[config.mk]
export PLATFORM = ihp-sg13g2
export DESIGN_NAME = shift_pipe
export DESIGN_NICKNAME = d
export VERILOG_FILES = /design/src/rtl/shift_pkg.sv /design/src/rtl/shift_pipe_level.sv /design/src/rtl/shift_pipe.sv
export SDC_FILE = /design/constraint.sdc
export NUM_CORES = 1
export LEC_CHECK = 0
export ABC_AREA = 1
export BUFFER_PORTS_ARGS = -buffer_cell sg13g2_buf_2
export CAP_MARGIN = 30
export CORE_ASPECT_RATIO = 1.75
export CORE_MARGIN = 20
export CORE_UTILIZATION = 55
export DETAILED_ROUTE_END_ITERATION = 6
export HOLD_SLACK_MARGIN = 0.05
export PLACE_DENSITY = 0.85
export SYNTH_ARGS = -nofsm -noshare
export SYNTH_HDL_FRONTEND = slang
export SYNTH_HIERARCHICAL = 1
export SYNTH_SLANG_ARGS = --single-unit
[constraint.sdc]
create_clock -name clk -period 1.25 [get_ports clk]
set_clock_uncertainty 0.2 [all_clocks]
set_input_delay 0.125 -clock clk [delete_from_list [all_inputs] [get_ports clk]]
set_output_delay 0.125 -clock clk [all_outputs]
set_load 0.05 [all_outputs]
[src/rtl/shift_pkg.sv]
// -----------------------------------------------------------------------------
// shift_pkg
// Shared definitions for the shift_pipe barrel shifter:
//   - shift_mode_t   : 3-bit operation code
//   - SHIFT_*        : operation code constants (codes 5..7 are reserved and
//                      pass the operand through unchanged)
//   - shift_amnt_w   : width of the shift-amount field for a given data width
//   - stage_of       : which pipeline stage a shift level belongs to
//   - last_level     : highest shift level placed in a given stage
// -----------------------------------------------------------------------------
package shift_pkg;

  typedef logic [2:0] shift_mode_t;

  localparam shift_mode_t SHIFT_SLL = 3'd0;  // logical left, zero fill from LSB
  localparam shift_mode_t SHIFT_SRL = 3'd1;  // logical right, zero fill from MSB
  localparam shift_mode_t SHIFT_SRA = 3'd2;  // arithmetic right, sign fill
  localparam shift_mode_t SHIFT_ROL = 3'd3;  // rotate left
  localparam shift_mode_t SHIFT_ROR = 3'd4;  // rotate right

  function automatic int shift_amnt_w(input int width);
    return $clog2(width);
  endfunction

  // Level k lives in stage floor(k * stages / levels). With stages <= levels
  // the mapping is monotonic and covers every stage at least once.
  function automatic int stage_of(input int level, input int stages, input int levels);
    return (level * stages) / levels;
  endfunction

  function automatic int last_level(input int stage, input int stages, input int levels);
    int last;
    last = 0;
    for (int k = 0; k < levels; k++) begin
      if (stage_of(k, stages, levels) == stage) last = k;
    end
    return last;
  endfunction

endpackage

[src/rtl/shift_pipe_level.sv]
// -----------------------------------------------------------------------------
// shift_level
// One combinational level of the barrel shifter. When enabled it moves the
// word by exactly DIST bit positions in the direction and with the fill the
// mode selects. Reserved modes, and a disabled level, pass data through.
//
// Parameters:
//   WIDTH  data width
//   DIST   shift distance of this level (a power of two, < WIDTH)
// Ports:
//   i_data  operand / partial result from the previous level
//   i_en    amount bit for this level
//   i_mode  operation code (shift_mode_t)
//   i_sign  sign bit captured when the request was accepted (SRA fill)
//   o_data  partial result
// -----------------------------------------------------------------------------
module shift_level
  import shift_pkg::*;
#(
  parameter int WIDTH = 16,
  parameter int DIST  = 1
) (
  input  logic [WIDTH-1:0] i_data,
  input  logic             i_en,
  input  shift_mode_t      i_mode,
  input  logic             i_sign,
  output logic [WIDTH-1:0] o_data
);

  always_comb begin
    // NOTE: o_data gets a value before any branch so no path leaves it
    // unassigned; without this default the block would infer a latch.
    o_data = i_data;
    if (i_en) begin
      case (i_mode)
        SHIFT_SLL: o_data = {i_data[WIDTH-DIST-1:0], {DIST{1'b0}}};
        SHIFT_SRL: o_data = {{DIST{1'b0}}, i_data[WIDTH-1:DIST]};
        // Fill comes from the carried sign, never from partial data: after an
        // earlier level the MSB of the partial word is already a fill bit.
        SHIFT_SRA: o_data = {{DIST{i_sign}}, i_data[WIDTH-1:DIST]};
        SHIFT_ROL: o_data = {i_data[WIDTH-DIST-1:0], i_data[WIDTH-1:WIDTH-DIST]};
        SHIFT_ROR: o_data = {i_data[DIST-1:0], i_data[WIDTH-1:DIST]};
        default:   o_data = i_data;
      endcase
    end
  end

endmodule

[src/rtl/shift_pipe.sv]
// -----------------------------------------------------------------------------
// shift_pipe
// Pipelined multi-mode barrel shifter (SLL, SRL, SRA, ROL, ROR) for the
// execute stage. The $clog2(WIDTH) shift levels are spread over STAGES
// register stages; latency equals STAGES, throughput is one result per cycle.
// The whole pipe advances as one unit: when the consumer stalls a valid
// result, every stage holds, bubbles included.
//
// Parameters:
//   WIDTH   data width, power of two, 4..64
//   STAGES  register stages, 1..$clog2(WIDTH)
// Ports:
//   clk        clock, rising edge
//   rst_n      asynchronous active-low reset
//   in_valid   request present
//   in_ready   request accepted when in_valid && in_ready
//   in_data    operand
//   in_amnt    shift distance, unsigned
//   in_mode    operation code (shift_pkg constants, 5..7 pass-through)
//   out_valid  result present
//   out_ready  consumer accepts result
//   out_data   result
// Optional (macro SHIFT_PIPE_FLAGS_EN):
//   out_zero   1 iff out_data == 0
//   out_neg    out_data[WIDTH-1]
// -----------------------------------------------------------------------------
module shift_pipe
  import shift_pkg::*;
#(
  parameter int WIDTH  = 16,
  parameter int STAGES = 2
) (
  input  logic                           clk,
  input  logic                           rst_n,
  input  logic                           in_valid,
  output logic                           in_ready,
  input  logic [WIDTH-1:0]               in_data,
  input  logic [shift_amnt_w(WIDTH)-1:0] in_amnt,
  input  shift_mode_t                    in_mode,
  output logic                           out_valid,
  input  logic                           out_ready,
  output logic [WIDTH-1:0]               out_data
`ifdef SHIFT_PIPE_FLAGS_EN
  ,
  output logic                           out_zero,
  output logic                           out_neg
`endif
);

  localparam int AMNT_W = shift_amnt_w(WIDTH);
  localparam int LEVELS = AMNT_W;

  // Everything a request carries between stages. The amount travels whole;
  // each stage only consumes the bits of the levels it owns.
  typedef struct packed {
    logic              valid;
    shift_mode_t       mode;
    logic              sign;
    logic [AMNT_W-1:0] amnt;
    logic [WIDTH-1:0]  data;
  } stage_t;

  stage_t           r_stage   [STAGES];  // stage output registers
  stage_t           w_src     [STAGES];  // what feeds the levels of each stage
  stage_t           w_next    [STAGES];  // next value of each stage register
  logic [WIDTH-1:0] w_lvl_out [LEVELS];  // output of each shift level
  logic             w_advance;

  // The pipe moves whenever the final register is empty or being drained.
  assign w_advance = out_ready || !r_stage[STAGES-1].valid;
  assign in_ready  = w_advance;

  // Stage 0 is fed from the input port; the sign is sampled here once and
  // carried with the request.
  assign w_src[0] = '{valid: in_valid,
                      mode:  in_mode,
                      sign:  in_data[WIDTH-1],
                      amnt:  in_amnt,
                      data:  in_data};

  for (genvar s = 1; s < STAGES; s++) begin : g_src
    assign w_src[s] = r_stage[s-1];
  end

  // Shift levels. The first level of a stage reads its stage's source
  // register; every other level chains off the level before it.
  for (genvar k = 0; k < LEVELS; k++) begin : g_level
    localparam int  ST    = stage_of(k, STAGES, LEVELS);
    localparam bit  FIRST = (k == 0) || (stage_of(k - 1, STAGES, LEVELS) != ST);

    logic [WIDTH-1:0] w_in;

    if (FIRST) begin : g_first
      assign w_in = w_src[ST].data;
    end else begin : g_chain
      assign w_in = w_lvl_out[k-1];
    end

    shift_level #(
      .WIDTH (WIDTH),
      .DIST  (1 << k)
    ) u_level (
      .i_data (w_in),
      .i_en   (w_src[ST].amnt[k]),
      .i_mode (w_src[ST].mode),
      .i_sign (w_src[ST].sign),
      .o_data (w_lvl_out[k])
    );
  end

  // Each stage register captures the control fields it was fed plus the data
  // leaving the last level it owns.
  for (genvar s = 0; s < STAGES; s++) begin : g_next
    localparam int LAST = last_level(s, STAGES, LEVELS);

    assign w_next[s] = '{valid: w_src[s].valid,
                         mode:  w_src[s].mode,
                         sign:  w_src[s].sign,
                         amnt:  w_src[s].amnt,
                         data:  w_lvl_out[LAST]};
  end

  // NOTE: the stage registers form a small array but are reset anyway:
  // in-flight requests must be discarded and out_data must read 0 in reset.
  always_ff @(posedge clk or negedge rst_n) begin
    if (!rst_n) begin
      for (int s = 0; s < STAGES; s++) begin
        r_stage[s] <= '0;
      end
    end else if (w_advance) begin
      for (int s = 0; s < STAGES; s++) begin
        // NOTE: non-blocking so every stage loads its predecessor's old
        // value; blocking would push one request through all stages at once.
        r_stage[s] <= w_next[s];
      end
    end
  end

  assign out_valid = r_stage[STAGES-1].valid;
  assign out_data  = r_stage[STAGES-1].data;

`ifdef SHIFT_PIPE_FLAGS_EN
  // Flags follow the final register, so they are stable with out_data and
  // out_zero reads 1 while the pipe is in reset.
  assign out_zero = (r_stage[STAGES-1].data == '0);
  assign out_neg  = r_stage[STAGES-1].data[WIDTH-1];
`endif

endmodule

==> metrics, run 1 <==
placed instance area=8120 um2; Synthesis Warnings=7; VDD IR-drop max=around 6.3 mV; max-cap violations=0; CP dominant cell by count=nand2_2; post-synthesis cell type count=19; Finish-stage setup viols=32; critical path's top delay family=simple AND/OR/NAND/NOR gates; Final #Nets=between 800 and 900; H-tree depth=3; Static Leakage=302 nW; CTS max path bufs=2; Initial Util=0.567; GRT Resource Usage Total=0.0891; DIE AREA=24100 um2; final worst-path cycle share=1.15; Worst Path Arrival=1.29 ns; Slew @ Worst Pin=0.220 ns; mapped cell area=approximately 7200 um2; Final min period=1.43 ns; CP Buf/Inv Count=5; row cnt=39; WL final=approximately 16 mm; status=complete, but fails checks; CTS tree=done; # fillers=597; Metal2 wire length=9.24 mm; First-pass DRT Iterations=5; fraction of layout instances using a drive strength above 1=0.438; Core Region=about 13000 um2; PortBufs=between 40 and 50; post-place setup slack=-0.244 ns; number of antenna violations at the first check in global routing=0; vias in the first global route=just under 4000; failing checks=setup timing; DRT iter0 DRCs=353; Setup CP Type=flop to flop; CP peak stage delay=0.19 ns; Synth Net Count=approximately 640; CP Cell Sequence=inv_4 -> buf_1 -> nand3_1 -> nand2_2 -> buf_8 -> buf_1 -> nand2_2 -> nand2_2 -> nand2_2 -> nand2_2 -> inv_2 -> o21ai_1 -> nand2_2 -> nand2_2; die width=between 100 and 150 um; max_slew headroom=0.912; register area share after synthesis=0.273; Synth Register Bits=40; Clock Pin Slew Worst Setup and Hold Paths=0.03 ns; RSZ-0062 raised after global routing=true; Worst setup EP type=flop; Metal3 WL post-DR=5.01 mm; # DRC=0; n_diodes=0; Final WS setup=-0.182 ns; first-pass GRT wire length=roughly 25 mm; Synth Instances=616; Pwr Total=5.27 mW; vias after detailed routing=roughly 4600; Synth Area per Inst=11.6 um2; Max Fclk=699 MHz; routed length on Metal4=2.04 mm; clock net sink count=40; post-route ant nets=0; well tap count=0; Num CTS Buffers=9; total grt overflow=0; Min-Delay Path Class=primary input to flop; max-fanout violation count=0; die height=191 um; HPWL after DPL=approximately 12 mm; clock root buffer master=buf_8; Vias/cell=5.91; Ports=45; largest net degree at the start of global routing=9; Worst-Skew Late Latency=0.18 ns; worst hold slack=0.0655 ns; Worst setup SP type=flop; fin area=a little over 9000 um2; GPL Wtd Cong=0.511; Final Hold Viols=0; max-slew violations=0; top fanout value on the critical path=6; crit path max-delay cell type=dfrbpq_2; Wirelength per Cell=20.9 um; Worst Path Required=approximately 1.1 ns; Power Density=between 500 and 600 nW/um2; Area Overhead vs Synth=26.8%
==> sequential cells by signal, summed over array words and instances, names as in the netlist <==
signal / flops
r_stage: 7
g_level.w_in: 16
out_data: 16
out_valid: 1
==> cell families after synthesis <==
kind of cell	count (synthesis)	synth area share
AO/OA/AOI/OAI	10	0.0126
XOR/XNOR	2	0.00405
buffers and inverters	75	0.117
flip-flops	40	0.273
AND/OR/NAND/NOR	489	0.593
==> cell usage after synthesis, drive strengths merged <==
cell type / number / share of area
nor3: 4 / 0.0051
buf: 54 / 0.098
o21ai: 10 / 0.013
nor2: 6 / 0.0066
nand2b: 2 / 0.0025
nand3: 103 / 0.13
nand4: 5 / 0.0076
xnor2: 2 / 0.0040
dfrbpq: 40 / 0.27
inv: 21 / 0.019
nand2: 364 / 0.43
nor2b: 5 / 0.0063
==> worst reg2reg max path, delay by kind of cell, from the launching register on <==
family / cells / stage delay, ns
and+or+nand+nor: 8 / 0.52
buffers and inverters: 5 / 0.32
DFF: 1 / 0.19
AOI/OAI and AO/OA: 1 / 0.10
==> layout by cell type (no fill, tap or decap), types with 2 or more instances in the layout <==
cell type and instances:
nand2b_1 2, buf_1 98, buf_2 78, nor2b_1 5, inv_4 5, nand2_2 215, inv_1 12, nor2_1 5
dfrbpq_2 4, nand2_1 149, xnor2_1 2, buf_8 23, buf_4 9, buf_16 2, nand4_1 5, inv_2 3
dfrbpq_1 36, dlygate4sd3_1 7, o21ai_1 10, nand3_1 103, nor3_1 4
==> layout make-up <==
cell class	instances	area (um2)	area share
Clock buffer	16	263	0.0289
Inverter	21	160	0.0175
Multi-Input combinational cell	501	4680	0.514
Sequential cell	40	1970	0.216
Timing Repair Buffer	201	2030	0.223
==> metrics by stage <==
step	setup TNS, ns	utilization	cells
after floorplan	-0.634	-	616
after global placement	-4.20	0.641	732
after detailed placement	-5.35	0.641	732
after CTS	-1.52	0.690	766
after global routing	-5.96	0.719	779
final	-3.25	0.719	779
==> path summary, 6_finish.rpt <==
kind	from	cells past startpoint	slack, ns	endpoint
max	r_stage[48]	14	-0.18	out_data[4]
min	in_mode[0]	4	0.07	r_stage[46]
max reg2reg	r_stage[48]	14	-0.18	out_data[4]
min reg2reg	r_stage[49]	1	0.08	out_valid
max in group asynchronous	rst_n	4	0.15	out_data[12]
min in group asynchronous	rst_n	2	0.36	g_level[2].w_in[7]
==> timing repair <==
action | 4_1_cts | 5_1_grt
endpoints found under the setup margin | 29 | 32
cloned | 0 | 0
pin swaps | 18 | 48
hold endpoints to repair | 11 | 0
hold buffers | 7 | 0
setup buffers | 11 | 15
resized for setup | 30 | 70
==> layer usage <==
metal	vias to the layer above	global-route usage	part of all wire
Metal4	5	0.00215	0.12
Metal5	-	0	0.0013
Metal1	2291	-	-
Metal3	277	0.0959	0.31
Metal2	2031	0.282	0.57
==> where the power goes <==
| group | internal [mW] | switching, mW |
|---|---|---|
| Clock | 0.591 | 0.340 |
| Combinational | 0.822 | 1.25 |
| Sequential | 2.11 | 0.157 |
| Total | 3.52 | 1.75 |
(Power assumes the default switching activity.)
==> run 2, diff against run 1 <==
--- a/config.mk
+++ b/config.mk
@@ -14,7 +14,9 @@
 export DETAILED_ROUTE_END_ITERATION = 6
 export HOLD_SLACK_MARGIN = 0.05
 export PLACE_DENSITY = 0.85
+export SLEW_MARGIN = 20
 export SYNTH_ARGS = -nofsm -noshare
 export SYNTH_HDL_FRONTEND = slang
 export SYNTH_HIERARCHICAL = 1
 export SYNTH_SLANG_ARGS = --single-unit
+export TNS_END_PERCENT = 10
==> run 2 against run 1 <==
Compared with the run above: the flow still finishes with violations (setup timing); fmax grew 1.5%; wire length shrank 2.4%; sequential power barely moved; clock-buffer cell count is 7 lower; via count down 2.8%; power shrank 1.8%; non-clock buffer count decreased by 22; hold slack better by 0.0021 ns; die area stayed put; global-route usage barely moved; first-iteration DRC count decreased by 16%; clock power is 9.2% lower; largest power group unchanged.
==> metrics, run 2 (synthesis gave the netlist of run 1 again) <==
status=complete, but fails checks; failing checks=setup timing; utilization after layout=0.699; post-route ant nets=0; well tap count=0; leading cell types in the layout, fill and taps excluded=202 x nand2_2, 162 x nand2_1, 103 x nand3_1, 81 x buf_1, 66 x buf_2; GRT Resource Usage Total=0.0886; n_diodes=0; max-cap violations=0; Min-Delay Path Class=primary input to flop; max-fanout violation count=0; largest net degree at the start of global routing=9; die width=about 130 um; RSZ-0062 raised after global routing=true; Final #Nets=779; CP dominant cell by count=nand2_2; max-slew violations=0; Wirelength per Cell=21.2 um; R2R cell count=13; fraction of layout instances using a drive strength above 1=0.424; Power Density=between 500 and 600 nW/um2; final worst-path cycle share=1.13; Ports=45; row cnt=39; Final WS setup=-0.160 ns; Core Region=12700 um2; Worst-Skew Late Latency=roughly 0.17 ns; Worst setup SP type=flop; CTS max path bufs=2; Worst Path Arrival=~1.3 ns; Setup CP Type=flop to flop; Max Fclk=709 MHz; total grt overflow=0; DIE AREA=24100 um2; max_slew headroom=0.912; Static Leakage=312 nW; Metal3 WL post-DR=4.71 mm; placed instance area=8070 um2; Area Overhead vs Synth=23.3%; Worst setup EP type=flop; most common cell after layout, fill and taps aside=nand2_2; Vias/cell=around 6; vias in the first global route=a little under 4000; number of antenna violations at the first check in global routing=0; clock net sink count=40; CP Cell Sequence=nor2_2 -> buf_1 -> o21ai_1 -> buf_2 -> buf_8 -> nand2_2 -> nand2_2 -> nand2_1 -> nand2_1 -> nand2_1 -> nand2_2 -> nand2_2 -> nand2_2; Initial Util=0.567; Final min period=1.41 ns; vias after detailed routing=around 4500; top fanout value on the critical path=7; VDD IR-drop max=just under 5 mV; Num CTS Buffers=9; Metal2 wire length=8.83 mm; H-tree depth=3; GPL Wtd Cong=a little over 0.5; # DRC=0; Slew @ Worst Pin=between 0.2 and 0.25 ns; post-place setup slack=-0.255 ns; first-pass GRT wire length=24.2 mm; Worst Path Required=1.11 ns; Clock Pin Slew Worst Setup and Hold Paths=0.03 ns; Finish-stage setup viols=18; Hold Path Stages=4; crit path max-delay cell type=dfrbpq_2; clock root buffer master=buf_8; routed length on Metal4=2.34 mm; die height=191 um; PortBufs=44; Final Hold Viols=0; WL final=15.9 mm; fin area=8850 um2; DRT iter0 DRCs=296; HPWL after DPL=between 10 and 15 mm; First-pass DRT Iterations=4; CP peak stage delay=0.20 ns; CTS tree=done; setup tns final=-2.09 ns
[run 2: critical path: cells and delay by family (launching register included)]
kind            cells  cell delay (ns)
compound gates      1             0.06
buf+inv             3             0.32
flops               1             0.20
simple gates        9             0.51
[run 2: where the power goes]
group	switching, mW	internal, mW
registers	0.152	2.11
logic	1.26	0.814
clock network	0.316	0.527
[run 2: layout make-up]
| cell class | count | area [um2] |
|---|---|---|
| multi-input cells | 501 | 4650 |
| flip-flops and latches | 40 | 1960 |
| inverters | 21 | 143 |
| fillers | 618 | 3820 |
| clock buffers | 9 | 212 |
| repair buffers | 179 | 1880 |
[run 2: path summary, 6_finish.rpt]
kind                                   from             endpoint  slack [ns]
worst max-delay path            r_stage[46]         out_data[11]       -0.16
worst min-delay path             in_mode[1]          r_stage[47]        0.07
worst max register to register  r_stage[46]         out_data[11]       -0.16
worst min register to register  r_stage[49]            out_valid        0.08
max in group asynchronous             rst_n         out_data[12]        0.50
min in group asynchronous             rst_n  g_level[2].w_in[11]        0.10
[run 2: per-stage QoR]
| step | cells | power (mW) | hold slack (ns) |
|---|---|---|---|
| 6_report | 750 | 5.17 | 0.0676 |
| 5_1_grt | 750 | 5.43 | 0.0581 |
| 3_5_place_dp | 731 | 4.14 | 0.0760 |
| 2_1_floorplan | 616 | 3.66 | 0.0175 |
| 3_3_place_gp | 731 | 4.06 | 0.0717 |
| 4_1_cts | 746 | 5.05 | 0.0655 |
[run 2: what timing repair did]
item	CTS	global route
pin swaps	21	31
setup endpoints to repair	29	32
hold endpoints to repair	9	0
hold buffers	5	0
setup buffers	1	4
gates resized for setup	29	64
[run 2: layer usage]
layer   vias to the layer above  track usage  part of all wire
Metal1                     2230            -                 -
Metal4                        6      0.00976              0.15
Metal3                      302       0.0951              0.30
Metal5                        -            0            0.0032
Metal2                     1935        0.274              0.55
